## config.mk

```make
export PLATFORM = asap7
export DESIGN_NAME = dap_swj_seq_ctrl
export DESIGN_NICKNAME = d
export VERILOG_FILES = /design/src/rtl/dap_swj_seq_ctrl_pkg.sv /design/src/rtl/dap_swj_seq_ctrl_rx_drain.sv /design/src/rtl/dap_swj_seq_ctrl.sv
export SDC_FILE = /design/constraint.sdc
export NUM_CORES = 1
export LEC_CHECK = 0
export BUFFER_PORTS_ARGS = -buffer_cell BUFx2_ASAP7_75t_R
export CAP_MARGIN = 20
export CORE_MARGIN = 1
export CORE_UTILIZATION = 39
export CORNER = BC
export CTS_BUF_LIST = BUFx4_ASAP7_75t_R
export DETAILED_ROUTE_END_ITERATION = 10
export SYNTH_ARGS = -nofsm -noshare
export SYNTH_HDL_FRONTEND = slang
export SYNTH_HIERARCHICAL = 1
export SYNTH_MINIMUM_KEEP_SIZE = 0
export SYNTH_SLANG_ARGS = --single-unit
export TNS_END_PERCENT = 50
```

## constraint.sdc

```tcl
# times in ps, capacitances in fF
create_clock -name clk -period 370 [get_ports clk]
set_input_delay 74 -clock clk [delete_from_list [all_inputs] [get_ports clk]]
set_output_delay 74 -clock clk [all_outputs]
set_load 2 [all_outputs]
```

## src/rtl/dap_swj_seq_ctrl_pkg.sv

```systemverilog
// Shared constants and helpers for the SWJ sequence controller.
package dap_swj_seq_ctrl_pkg;

    // Engine opcode for a raw SWJ bit sequence (cmd[15:12]).
    localparam logic [3:0] SEQ_CMD_SWJ_SEQ = 4'h2;
    // Engine data width: maximum bits carried by one tx FIFO entry.
    localparam int SEQ_CHUNK_BITS = 64;

    typedef enum logic [2:0] {
        ST_IDLE  = 3'd0,
        ST_LOAD  = 3'd1,
        ST_PUSH  = 3'd2,
        ST_DRAIN = 3'd3,
        ST_DONE  = 3'd4
    } seq_state_t;

    // Bits in the next chunk: min(64, remaining).
    function automatic logic [6:0] chunk_of(input logic [8:0] remaining);
        return (remaining >= 9'd64) ? 7'd64 : remaining[6:0];
    endfunction

    // Bytes needed to carry a chunk: ceil(chunk/8), 1..8.
    function automatic logic [3:0] nbytes_of(input logic [6:0] chunk);
        logic [7:0] w_sum;
        w_sum = {1'b0, chunk} + 8'd7;
        return w_sum[6:3];
    endfunction

    function automatic logic [15:0] swj_cmd(input logic [6:0] chunk);
        return {SEQ_CMD_SWJ_SEQ, 4'h0, 1'b0, chunk};
    endfunction

endpackage

```

## src/rtl/dap_swj_seq_ctrl_rx_drain.sv

```systemverilog
// Response side: pops the engine rx FIFO, tracks chunks in flight, merges flags.
module dap_seq_rx_drain
    import dap_swj_seq_ctrl_pkg::*;
(
    input  logic        clk,
    input  logic        resetn,
    input  logic        i_en,
    input  logic        i_tx_strobe,
    input  logic        i_err_clr,
    input  logic        i_rx_valid,
    input  logic [15:0] i_rx_flag,
    output logic        o_rx_nxt,
    output logic [2:0]  o_outstanding,
    output logic        o_err
);

    logic       r_rx_hold;
    logic [2:0] r_outstanding;
    logic       r_err;
    logic       w_rx_nxt;

    // The FIFO empty flag lags the read strobe by a cycle, so every strobe
    // is followed by one blanked cycle.
    assign w_rx_nxt = i_en && i_rx_valid && !r_rx_hold;

    // Hold, in-flight count (saturating at 0) and sticky error flag.
    always_ff @(posedge clk or negedge resetn) begin
        if (!resetn) begin
            r_rx_hold     <= 1'b0;
            r_outstanding <= 3'd0;
            r_err         <= 1'b0;
        end else begin
            r_rx_hold <= w_rx_nxt;
            if (i_tx_strobe && !w_rx_nxt)
                r_outstanding <= r_outstanding + 3'd1;
            else if (!i_tx_strobe && w_rx_nxt && (r_outstanding != 3'd0))
                r_outstanding <= r_outstanding - 3'd1;
            r_err <= (r_err && !i_err_clr) || (w_rx_nxt && (i_rx_flag != 16'd0));
        end
    end

    assign o_rx_nxt      = w_rx_nxt;
    assign o_outstanding = r_outstanding;
    assign o_err         = r_err;

endmodule

```

## src/rtl/dap_swj_seq_ctrl.sv

```systemverilog
// Executes one DAP_SWJ_Sequence request: packs bytes into <=64-bit chunks,
// writes them to the sequence engine and waits for every response.
//
// state | meaning
// IDLE  | waiting for a request
// LOAD  | collecting the bytes of the current chunk
// PUSH  | chunk ready, strobing it into the engine tx FIFO
// DRAIN | all chunks sent, waiting for outstanding responses
// DONE  | one-cycle completion pulse
module dap_swj_seq_ctrl
    import dap_swj_seq_ctrl_pkg::*;
#(
    parameter int CHUNK_BITS = SEQ_CHUNK_BITS
) (
    input  logic                  clk,
    input  logic                  resetn,
    input  logic                  req_valid,
    output logic                  req_ready,
    input  logic [7:0]            req_count,
    input  logic                  data_valid,
    output logic                  data_ready,
    input  logic [7:0]            data_byte,
    output logic                  done_valid,
    output logic                  done_status,
    output logic                  seq_tx_valid,
    output logic [15:0]           seq_tx_cmd,
    output logic [CHUNK_BITS-1:0] seq_tx_data,
    input  logic                  seq_tx_full,
    input  logic                  seq_rx_valid,
    output logic                  seq_rx_nxt,
    input  logic [15:0]           seq_rx_flag,
    input  logic [CHUNK_BITS-1:0] seq_rx_data
);

    seq_state_t            r_state, w_state_nxt;
    logic                  r_run;
    logic [8:0]            r_remaining;
    logic [3:0]            r_byte_idx;
    logic [15:0]           r_tx_cmd;
    logic [CHUNK_BITS-1:0] r_tx_data;

    logic [6:0] w_chunk;
    logic [3:0] w_nbytes;
    logic [8:0] w_rem_after;
    logic       w_accept, w_byte_take, w_last_byte;
    logic       w_req_ready, w_data_ready, w_tx_valid, w_done;
    logic [2:0] w_outstanding;
    logic       w_err;
    logic       w_unused_rx;

    assign w_chunk     = chunk_of(r_remaining);
    assign w_nbytes    = nbytes_of(w_chunk);
    assign w_rem_after = r_remaining - {2'b00, w_chunk};
    assign w_accept    = w_req_ready && req_valid;
    assign w_byte_take = w_data_ready && data_valid;
    assign w_last_byte = (r_byte_idx == (w_nbytes - 4'd1));
    assign w_unused_rx = ^seq_rx_data;

    // State register.
    always_ff @(posedge clk or negedge resetn) begin
        if (!resetn) r_state <= ST_IDLE;
        else         r_state <= w_state_nxt;
    end

    // Next-state and handshake outputs.
    always_comb begin
        w_state_nxt  = r_state;
        w_req_ready  = 1'b0;
        w_data_ready = 1'b0;
        w_tx_valid   = 1'b0;
        w_done       = 1'b0;
        case (r_state)
            ST_IDLE: begin
                w_req_ready = r_run;
                if (r_run && req_valid) w_state_nxt = ST_LOAD;
            end
            ST_LOAD: begin
                w_data_ready = 1'b1;
                if (data_valid && w_last_byte) w_state_nxt = ST_PUSH;
            end
            ST_PUSH: begin
                if (!seq_tx_full) begin
                    w_tx_valid  = 1'b1;
                    w_state_nxt = (w_rem_after != 9'd0) ? ST_LOAD : ST_DRAIN;
                end
            end
            ST_DRAIN: begin
                if (w_outstanding == 3'd0) w_state_nxt = ST_DONE;
            end
            ST_DONE: begin
                w_done      = 1'b1;
                w_state_nxt = ST_IDLE;
            end
            default: w_state_nxt = ST_IDLE;
        endcase
    end

    // Request length, byte packing and registered engine command.
    always_ff @(posedge clk or negedge resetn) begin
        if (!resetn) begin
            r_run       <= 1'b0;
            r_remaining <= 9'd0;
            r_byte_idx  <= 4'd0;
            r_tx_cmd    <= 16'd0;
            r_tx_data   <= '0;
        end else begin
            r_run <= 1'b1;
            if (w_accept) begin
                r_remaining <= (req_count == 8'd0) ? 9'd256 : {1'b0, req_count};
                r_byte_idx  <= 4'd0;
                r_tx_data   <= '0;
            end
            if (w_byte_take) begin
                r_tx_data[{r_byte_idx[2:0], 3'b000} +: 8] <= data_byte;
                r_byte_idx <= r_byte_idx + 4'd1;
                if (w_last_byte) r_tx_cmd <= swj_cmd(w_chunk);
            end
            if (w_tx_valid) begin
                r_remaining <= w_rem_after;
                r_byte_idx  <= 4'd0;
                r_tx_data   <= '0;
            end
        end
    end

    dap_seq_rx_drain u_rx_drain (
        .clk           (clk),
        .resetn        (resetn),
        .i_en          (r_run),
        .i_tx_strobe   (w_tx_valid),
        .i_err_clr     (w_accept),
        .i_rx_valid    (seq_rx_valid),
        .i_rx_flag     (seq_rx_flag),
        .o_rx_nxt      (seq_rx_nxt),
        .o_outstanding (w_outstanding),
        .o_err         (w_err)
    );

    assign req_ready    = w_req_ready;
    assign data_ready   = w_data_ready;
    assign seq_tx_valid = w_tx_valid;
    assign seq_tx_cmd   = r_tx_cmd;
    assign seq_tx_data  = r_tx_data;
    assign done_valid   = w_done;
    assign done_status  = w_done && w_err;

endmodule

```

==> impl_results.md, run 1 <==
- Outcome: completed
- Critical path class: flip-flop to output pin
- CTS resizes: 0
- Critical path destination: seq_tx_valid
- Comb power frac: 45.2%
- Setup repair bufs after CTS: 0
- Share of cells above drive strength 1: 25.4%
- Cell Area, Synth: 76.3 µm²
- First-pass DRT Iterations: 3
- DR vias/cell: 6.61
- Hold WS: 31.4 ps
- Detailed placer's ending HPWL: 1.20 mm
- WL/cell: 2.03 µm
- Critical Path AT: 236 ps
- Setup TNS: 0 ps
- GRT overflow: 0
- Routed WL: 1.72 mm
- Max clock buf depth: 2
- Diodes inserted: 0
- Power Dens Cells: 15700 nW/µm²
- Synth unique cells: 42
- Achievable Freq: 3230 MHz
- Drt first-iter violations: 167
- Max Slew Vio Count: 0
- Placed Cells: 830
- I/O Buffers: 115
- Row count: 51
- Syn Inst Count: 555
- First-pass GRT wire length: 2.70 mm
- Final Cell Area: 90.0 µm²
- Fin Clk Skew: 3.13 ps
- Ranking of synthesized cells by area: DFFASRHQNx1, AOI21x1, NAND2x1
- Peak VDD IR: 3.29 mV
- Crit Path Max Fanout: 12
- Layout area overhead: 17.9%
- Slew margin rel.: 30.9%
- I/O pins: 188
- P_sw: 0.586 mW
- Post-synth top area share: 46.7%
- GRT M2 Usage: 19.2%
- Worst min path class: input port to asynchronous set/reset pin
- Layout Nets: 841
- Tcrit/Tclk final: 83.7%
- Finished Layout Cells: 846
- Reg2reg setup slack: 77 ps
- Max Cap Violations: 0
- GR Util M4: 2.50%
- Util after Layout: 46.9%
- Synth Register Bits: 94
- Sequential area share after synthesis: 46.7%
- Clock Power Share: 14.4%
- Clock Latency Late Sink: 48 ps
- Die W: 16.0 µm
- CP Launch Type: flip-flop
- Hold_buf cts: 0
- Initial Util: 39.8%
- Chip Height: 16.0 µm
- Power Total: 1.41 mW
- Ys flop type: DFFASRHQNx1
- GRT Resource Usage Total: 8.13%
- Core area: 192 µm²
- Final setup viols: 0
- Clock sink count: 94
- Pin count of the biggest net entering global routing: 75
- Leak pwr: 43.7 nW
- Yosys Warn Count: 33
- Sw frac: 41.5%
- R2R Path Start: r_state[0]
- Synth area leader: DFFASRHQNx1
- RSZ-0062 raised after global routing: false
- TritonCTS clock tree: done
- Final GP Congestion: 0.571
- Seq pwr share: 40.4%
- Busiest layer in global routing: M2
- CTS Root Cell: BUFx4
- CTS Buf Count: 9
- Least-Margin Pin Slew: 221 ps
- M3 Use GR: 16.1%
- Vias in the first global route: 5251
- Fin crit period: 310 ps
- Post-synth ARST share: 100%
- R2r endpoint: seq_tx_data[45]
- Via count: 5593
- R2R cell count: 5
- Worst EP required: 296 ps
- Placed cell area: 88.6 µm²
- Drc violations: 0
- Post-placement setup slack: 103 ps
- Post-route worst setup slack: 60.4 ps
- Worst-path clk slew: 21 ps
- Int Pwr: 0.826 mW
- Die area: 256 µm²
- Syn avg cell area: 0.138 µm²
- Worst Setup End Kind: output pin
- Fin. Hold Viols: 0
- Crit. Startpoint: r_state[0]
- Htree depth: 3
- Antenna-violating nets left: 0
state kept, by name, summed over array words and instances, names as in the netlist:
register,cells
u_rx_drain/o_err,1
r_state,3
seq_tx_data,64
u_rx_drain/o_outstanding,3
u_rx_drain/r_rx_hold,1
r_run,1
r_byte_idx,4
r_remaining,9
seq_tx_cmd,8
cells by family after synthesis:
group	after synthesis	share of synthesized area (%)
other cells	3	0.172
buf+inv	147	10.9
simple gates	190	24.4
flops	94	46.7
compound gates	117	17.0
xor+xnor	4	0.840
per-layer routing:
metal | up-vias | wire (µm)
M6 | 0 | 0
M7 | - | 0
M5 | 0 | 43
M4 | 55 | 153
M3 | 338 | 833
M2 | 3128 | 688
M1 | 2072 | -
area by class of cell:
class	instances	area, µm²
clock inverter	7	0.496
tap	102	2.97
fill	1055	102
multi-input combinational	311	32.2
tie	103	4.51
clock buffer	9	0.919
timing repair buffer	117	8.68
sequential	94	35.6
inverter	103	4.61
worst min-delay path by stage:
stage	slack, ps	cells after the start	startpoint	endpoint
2_1_floorplan	38	1	seq_tx_cmd[0]	seq_tx_cmd[0]
3_3_place_gp	39	1	seq_tx_cmd[0]	seq_tx_cmd[0]
3_5_place_dp	40	1	seq_tx_cmd[2]	seq_tx_cmd[2]
4_1_cts	30	1	resetn	seq_tx_cmd[0]
5_1_grt	29	1	resetn	seq_tx_cmd[1]
6_report	31	1	resetn	seq_tx_cmd[4]
cell usage after synthesis (2+ instances only):
master       instances
AND2x2               6
AND3x1              12
AND3x2               2
AND3x4               4
AND4x1               9
AND4x2               2
AND5x1               4
AO21x1              21
AO21x2               6
AO221x1              2
AO32x1               6
AOI21x1             61
BUFx2               25
BUFx3               12
BUFx4f               5
BUFx6f               2
DFFASRHQNx1         94
INVx1               99
INVx2                2
NAND2x1             60
NAND2x2              2
NOR2x1               6
NOR3x1               6
OA211x2              7
OA21x2               9
OA22x2               2
OAI21x1              2
OR2x2                2
OR3x1               59
OR3x2                2
OR4x1                6
OR5x1                4
TIEHIx1              2
XNOR2x2              4
cells in the final DEF (no fill, tap or decap), types with 7 or more instances in the layout:
cell type,instances
DFFASRHQNx1,94
AO21x1,21
OR3x1,59
TIEHIx1,95
BUFx4,9
NAND2x1,60
AOI21x1,61
AND4x1,9
AND3x1,12
INVx1,99
OA21x2,9
BUFx2,115
OA211x2,7
TIELOx1,8
critical path, stage by stage (launching register included):
cell and delay (ps):
DFFASRHQNx1 61, INVx1 16, OR4x1 53, INVx2 32, BUFx2 23
power by group through the flow:
stage	Clock, mW	Sequential [mW]	Combinational, mW
2_1_floorplan	0	0.549	0.517
3_3_place_gp	0	0.576	0.635
3_5_place_dp	0	0.578	0.640
4_1_cts	0.206	0.569	0.642
5_1_grt	0.216	0.579	0.672
6_report	0.203	0.570	0.639
Note: power is estimated with default switching activity, not from simulation.
==> run 2, diff against run 1 <==
clock period = 320 ps   (was 370 ps; I/O delays follow)
==> run 2 against run 1 <==
  * Wire length down 1.2%
  * Largest power group unchanged
  * Critical endpoint unchanged
  * Setup slack worse by 41 ps
  * Power up 15%
  * Utilization about the same
  * Global-route usage down 0.13 points
==> impl_results.md, run 2 (synthesis results as in run 1) <==
- Clock sink count: 94 (unchanged)
- Max Slew Vio Count: 0 (unchanged)
- Die W: 16.0 µm (unchanged)
- Fillers: 1052 (-0.28%)
- Crit Path Max Fanout: 13 (+1)
- Footprint of the multi-input gates: 32.2 µm² (unchanged)
- Die area: 256 µm² (unchanged)
- GRT M2 Usage: 19.3% (+0.12 points)
- First-pass GRT wire length: 2.68 mm (-0.96%)
- Seq pwr share: 40.5% (about the same)
- Initial Util: 39.8% (unchanged)
- Critical path class: flip-flop to output pin
- Util after Layout: 47.0% (about the same)
- Routed length on M2: 692 µm (+0.58%)
- DR vias/cell: 6.69 (+1.1%)
- Clock Power Share: 14.1% (-0.3 points)
- DR WL M4: 159 µm (+3.9%)
- Tcrit/Tclk final: 93.9%
- CTS resizes: 0 (unchanged)
- Least-Margin Pin Slew: 163 ps (-58.3 ps)
- Detailed placer's ending HPWL: 1.19 mm (-0.66%)
- Outcome: completed
- Routed WL: 1.70 mm (-1.2%)
- Row count: 51 (unchanged)
- Placed Cells: 832 (+0.24%)
- Worst path max stage delay: 61 ps (about the same)
- Worst EP required: 256 ps (-40 ps)
- Final GP Congestion: 0.591 (+3.5%)
- Largest delay contributor family on the critical path: buffers and inverters
- Via count: 5656 (+1.1%)
- Comb power frac: 45.4% (+0.2 points)
- M3 WL: 805 µm (-3.4%)
- WP buf/inv: 3 (unchanged)
- Worst-path clk slew: 20 ps (about the same)
- Achievable Freq: 3330 MHz
- CTS Buf Count: 9 (unchanged)
- Commonest non-fill, non-tap cell in the layout: BUFx2
- Fin crit period: 301 ps
- Critical Path AT: 237 ps (about the same)
- P_sw: 0.669 mW (+14%)
- Finished Layout Cells: 846 (unchanged)
- CP Launch Type: flip-flop
- Peak VDD IR: 3.68 mV (+12%)
- Share of cells above drive strength 1: 25.4% (unchanged)
- Chip Height: 16.0 µm (unchanged)
- Setup TNS: 0 ps (unchanged)
- Max FFs per register: 64 (unchanged)
- Layout Nets: 843 (+0.24%)
- Power Dens Cells: 18100 nW/µm² (+15%)
- Max clock buf depth: 2 (unchanged)
- CTS Root Cell: BUFx4
- RSZ-0062 raised after global routing: false
- FF+latch area: 35.6 µm² (unchanged)
- Diodes inserted: 0 (unchanged)
- Drc violations: 0 (unchanged)
- Crit-path slowest cell: DFFASRHQNx1
- R2R Path Start: r_state[0]
- Hold WS: 29.9 ps (-1.45 ps)
- Worst Setup End Kind: output pin
- Fin Clk Skew: 2.83 ps (-0.300 ps)
- Final setup viols: 0 (unchanged)
- Slew margin rel.: 49.2% (+18 points)
- Int Pwr: 0.960 mW (+16%)
- Antenna-violating nets left: 0 (unchanged)
- Leak pwr: 43.8 nW (+0.27%)
- Hold_buf cts: 0 (unchanged)
- TritonCTS clock tree: done
- Setup repair bufs after CTS: 0 (unchanged)
- Htree depth: 3 (unchanged)
- I/O Buffers: 115 (unchanged)
- Crit-path cells: INVx1 -> OR4x1 -> INVx2 -> BUFx2
- GRT Resource Usage Total: 8.00% (-0.13 points)
- Core area: 192 µm² (unchanged)
- Drt first-iter violations: 171 (+2.4%)
- I/O pins: 188 (unchanged)
- Commonest cells after routing, fill and taps aside: BUFx2, INVx1, TIEHIx1
- Busiest layer in global routing: M2
- Fin. Hold Viols: 0 (unchanged)
- Crit. Startpoint: r_state[0]
- Vias in the first global route: 5277 (+0.50%)
- GRT overflow: 0 (unchanged)
- Clock Latency Late Sink: 49 ps (about the same)
- Sw frac: 41.1% (-0.44 points)
- Layout area overhead: 18.1% (about the same)
- M3 Use GR: 15.4% (-0.66 points)
- Power Total: 1.63 mW (+15%)
- Max Cap Violations: 0 (unchanged)
- Worst min path class: input port to flip-flop
- WL/cell: 2.01 µm (-1.2%)
- Pin count of the biggest net entering global routing: 95 (+27%)
- First-pass DRT Iterations: 4 (+1)
- Hold Crit Start: req_count[4]
- GR Util M4: 2.39% (-0.11 points)
## run 2: power by group through the flow
| stage | logic [mW] | clock network, mW | registers (mW) |
|---|---|---|---|
| finish | 0.740 | 0.230 | 0.659 |
| global route | 0.777 | 0.245 | 0.669 |
| CTS | 0.743 | 0.234 | 0.659 |
| detailed placement | 0.740 | 0 | 0.668 |
| global placement | 0.735 | 0 | 0.667 |
| floorplan | 0.598 | 0 | 0.635 |
## run 2: final timing paths
path	end	slack [ps]	cells past startpoint
worst max-delay path	seq_tx_valid	19	4
worst min-delay path	r_remaining[4]	30	2
worst max register to register	seq_tx_data[30]	67	5
worst min register to register	seq_tx_cmd[2]	39	1
max in group asynchronous	seq_tx_data[25]	240	2
min in group asynchronous	seq_tx_cmd[1]	30	2
## run 2: layout make-up
| class | count | share of cell area, % |
|---|---|---|
| clock buffer | 10 | 1.13 |
| clock inverter | 4 | 0.340 |
| inverter | 103 | 5.11 |
| multi-input combinational | 311 | 35.7 |
| sequential | 94 | 39.5 |
| tap | 102 | 3.30 |
| tie | 103 | 5.00 |
| timing repair buffer | 119 | 9.82 |
## run 2: routing by layer
| layer | part of all wire, % | up-vias |
|---|---|---|
| M1 | - | 2074 |
| M2 | 41 | 3172 |
| M3 | 47 | 354 |
| M4 | 9.4 | 56 |
| M5 | 2.4 | 0 |
| M6 | 0 | 0 |
| M7 | 0 | - |
## run 2: stage by stage
stage / cell area [µm²] / setup slack, ps
final: 90.1 / 19.4
after global routing: 90.1 / 9.21
after CTS: 90.1 / 18.1
after detailed placement: 88.8 / 70.6
after global placement: 88.8 / 69.9
after floorplan: 80.7 / 83.8
==> run 3, diff against run 2 <==
CELL_PAD_IN_SITES_DETAIL_PLACEMENT = 0   (was unset)
CELL_PAD_IN_SITES_GLOBAL_PLACEMENT = 1   (was unset)
PLACE_DENSITY_LB_ADDON = 0.1   (was unset)
==> run 3 against run 2 <==
  * Final cell count up 0.12%
  * Largest cell class unchanged
  * Highest routed layer unchanged
  * Sequential power about the same
  * Combinational power about the same
  * Clock skew up 0.24 ps
  * Utilization about the same
  * First-iteration DRC count up 5.8%
==> impl_results.md, run 3 (synthesis results as in run 1) <==
- DR vias/cell: 6.62 (-1.1%)
- Worst min path class: input port to asynchronous set/reset pin
- CTS resizes: 0 (unchanged)
- CTS Root Cell: BUFx4
- Fin. Hold Viols: 0 (unchanged)
- Max Slew Vio Count: 0 (unchanged)
- Detailed placer's ending HPWL: 1.23 mm (+2.7%)
- First-pass GRT wire length: 2.78 mm (+4.0%)
- Placed cell area: 88.7 µm² (about the same)
- RSZ-0062 raised after global routing: false
- Layout area overhead: 18.0% (about the same)
- Slew margin rel.: 52.8% (+3.6 points)
- Vias in the first global route: 5268 (-0.17%)
- Clock sink count: 94 (unchanged)
- Tcrit/Tclk final: 93.4% (-0.57 points)
- GRT overflow: 0 (unchanged)
- Via count: 5603 (-0.94%)
- Drc violations: 0 (unchanged)
- Top Layer Used: M5
- Chip Height: 16.0 µm (unchanged)
- Max Cap Violations: 0 (unchanged)
- Antenna-violating nets left: 0 (unchanged)
- Fin Clk Skew: 3.07 ps (+0.236 ps)
- Setup TNS: 0 ps (unchanged)
- Max FFs per register: 64 (unchanged)
- Crit Path Max Fanout: 12 (-1)
- Setup repair bufs after CTS: 0 (unchanged)
- Core area: 192 µm² (unchanged)
- Outcome: completed
- Worst-path clk slew: 20 ps (about the same)
- Worst Setup End Kind: output pin
- WL/cell: 2.09 µm (+3.8%)
- Share of cells above drive strength 1: 25.5% (+0.10 points)
- Clock Latency Late Sink: 49 ps (about the same)
- I/O Buffers: 115 (unchanged)
- Final GP Congestion: 0.554 (-6.3%)
- Max clock buf depth: 2 (unchanged)
- Initial Util: 39.8% (unchanged)
- Commonest non-fill, non-tap cell in the layout: BUFx2
- Peak VDD IR: 3.60 mV (-2.1%)
- Critical path class: flip-flop to output pin
- DR WL M4: 130 µm (-18%)
- Layout Nets: 843 (unchanged)
- Final setup viols: 0 (unchanged)
- Row count: 51 (unchanged)
- TritonCTS clock tree: done
- Routed length on M2: 714 µm (+3.2%)
- Leak pwr: 43.7 nW (-0.22%)
- Die area: 256 µm² (unchanged)
- First-pass DRT Iterations: 4 (unchanged)
- Final Cell Area: 90.1 µm² (about the same)
- Hold_buf cts: 0 (unchanged)
- Achievable Freq: 3350 MHz (+0.62%)
- Pin count of the biggest net entering global routing: 61 (-36%)
- Fin crit period: 299 ps (-1.84 ps)
- Worst EP required: 256 ps (about the same)
- Critical Path AT: 235 ps (-2 ps)
- Htree depth: 3 (unchanged)
- M3 WL: 864 µm (+7.3%)
- Die W: 16.0 µm (unchanged)
- Routed WL: 1.77 mm (+3.9%)
- Commonest cells after routing, fill and taps aside: BUFx2, INVx1, TIEHIx1
- Diodes inserted: 0 (unchanged)
- CP Launch Type: flip-flop
- CTS Buf Count: 9 (unchanged)
- GRT Resource Usage Total: 8.41% (+0.40 points)
- Power Dens Cells: 18100 nW/µm² (about the same)
- Drt first-iter violations: 181 (+5.8%)
- I/O pins: 188 (unchanged)
- Least-Margin Pin Slew: 151 ps (-11.5 ps)
run 3: area by class of cell:
class,instances,area [µm²]
clock buffer,11,1.12
clock inverter,4,0.233
sequential,94,35.6
inverter,103,4.61
tap,102,2.97
multi-input combinational,311,32.2
timing repair buffer,119,8.79
tie,103,4.51
fill,1104,102
run 3: per-layer routing:
metal	track usage (%)	up-vias
M6	0	0
M2	19.9	3145
M5	2.15	0
M7	0	-
M1	-	2075
M4	2.59	68
M3	16.5	315
run 3: per-stage QoR:
step / std cells / util (%) / total power, mW / worst slack [ps] / hold slack [ps]
detailed placement: 832 / 46.2 / 1.41 / 71.2 / 39.7
global placement: 832 / 46.2 / 1.41 / 71.8 / 39.4
global route: 847 / 47.0 / 1.70 / 8.78 / 16.8
finish: 847 / 47.0 / 1.63 / 21.2 / 18.8
CTS: 847 / 47.0 / 1.64 / 19.5 / 19.3
floorplan: 655 / - / 1.23 / 83.8 / 38.0
run 3: final timing paths:
| check | from | endpoint | slack (ps) | cells after the start |
|---|---|---|---|---|
| setup / recovery | r_state[0] | seq_tx_valid | 21 | 4 |
| hold / removal | resetn | seq_tx_cmd[13] | 19 | 1 |
| max in group asynchronous | resetn | seq_tx_data[12] | 219 | 2 |
| hold reg to reg | seq_tx_cmd[0] | seq_tx_cmd[0] | 39 | 1 |
| setup reg to reg | r_state[0] | seq_tx_data[35] | 57 | 5 |
| min in group clk | req_count[5] | r_remaining[5] | 29 | 2 |
run 3: report_power, final:
part           switching (mW)  internal, mW
combinational           0.394         0.346
sequential              0.125         0.534
clock                   0.145        0.0861
run 3: worst max-delay path: stages, from the launching register on:
cell	delay [ps]
DFFASRHQNx1	61
INVx1	16
OR4x1	52
INVx2	31
BUFx2	22
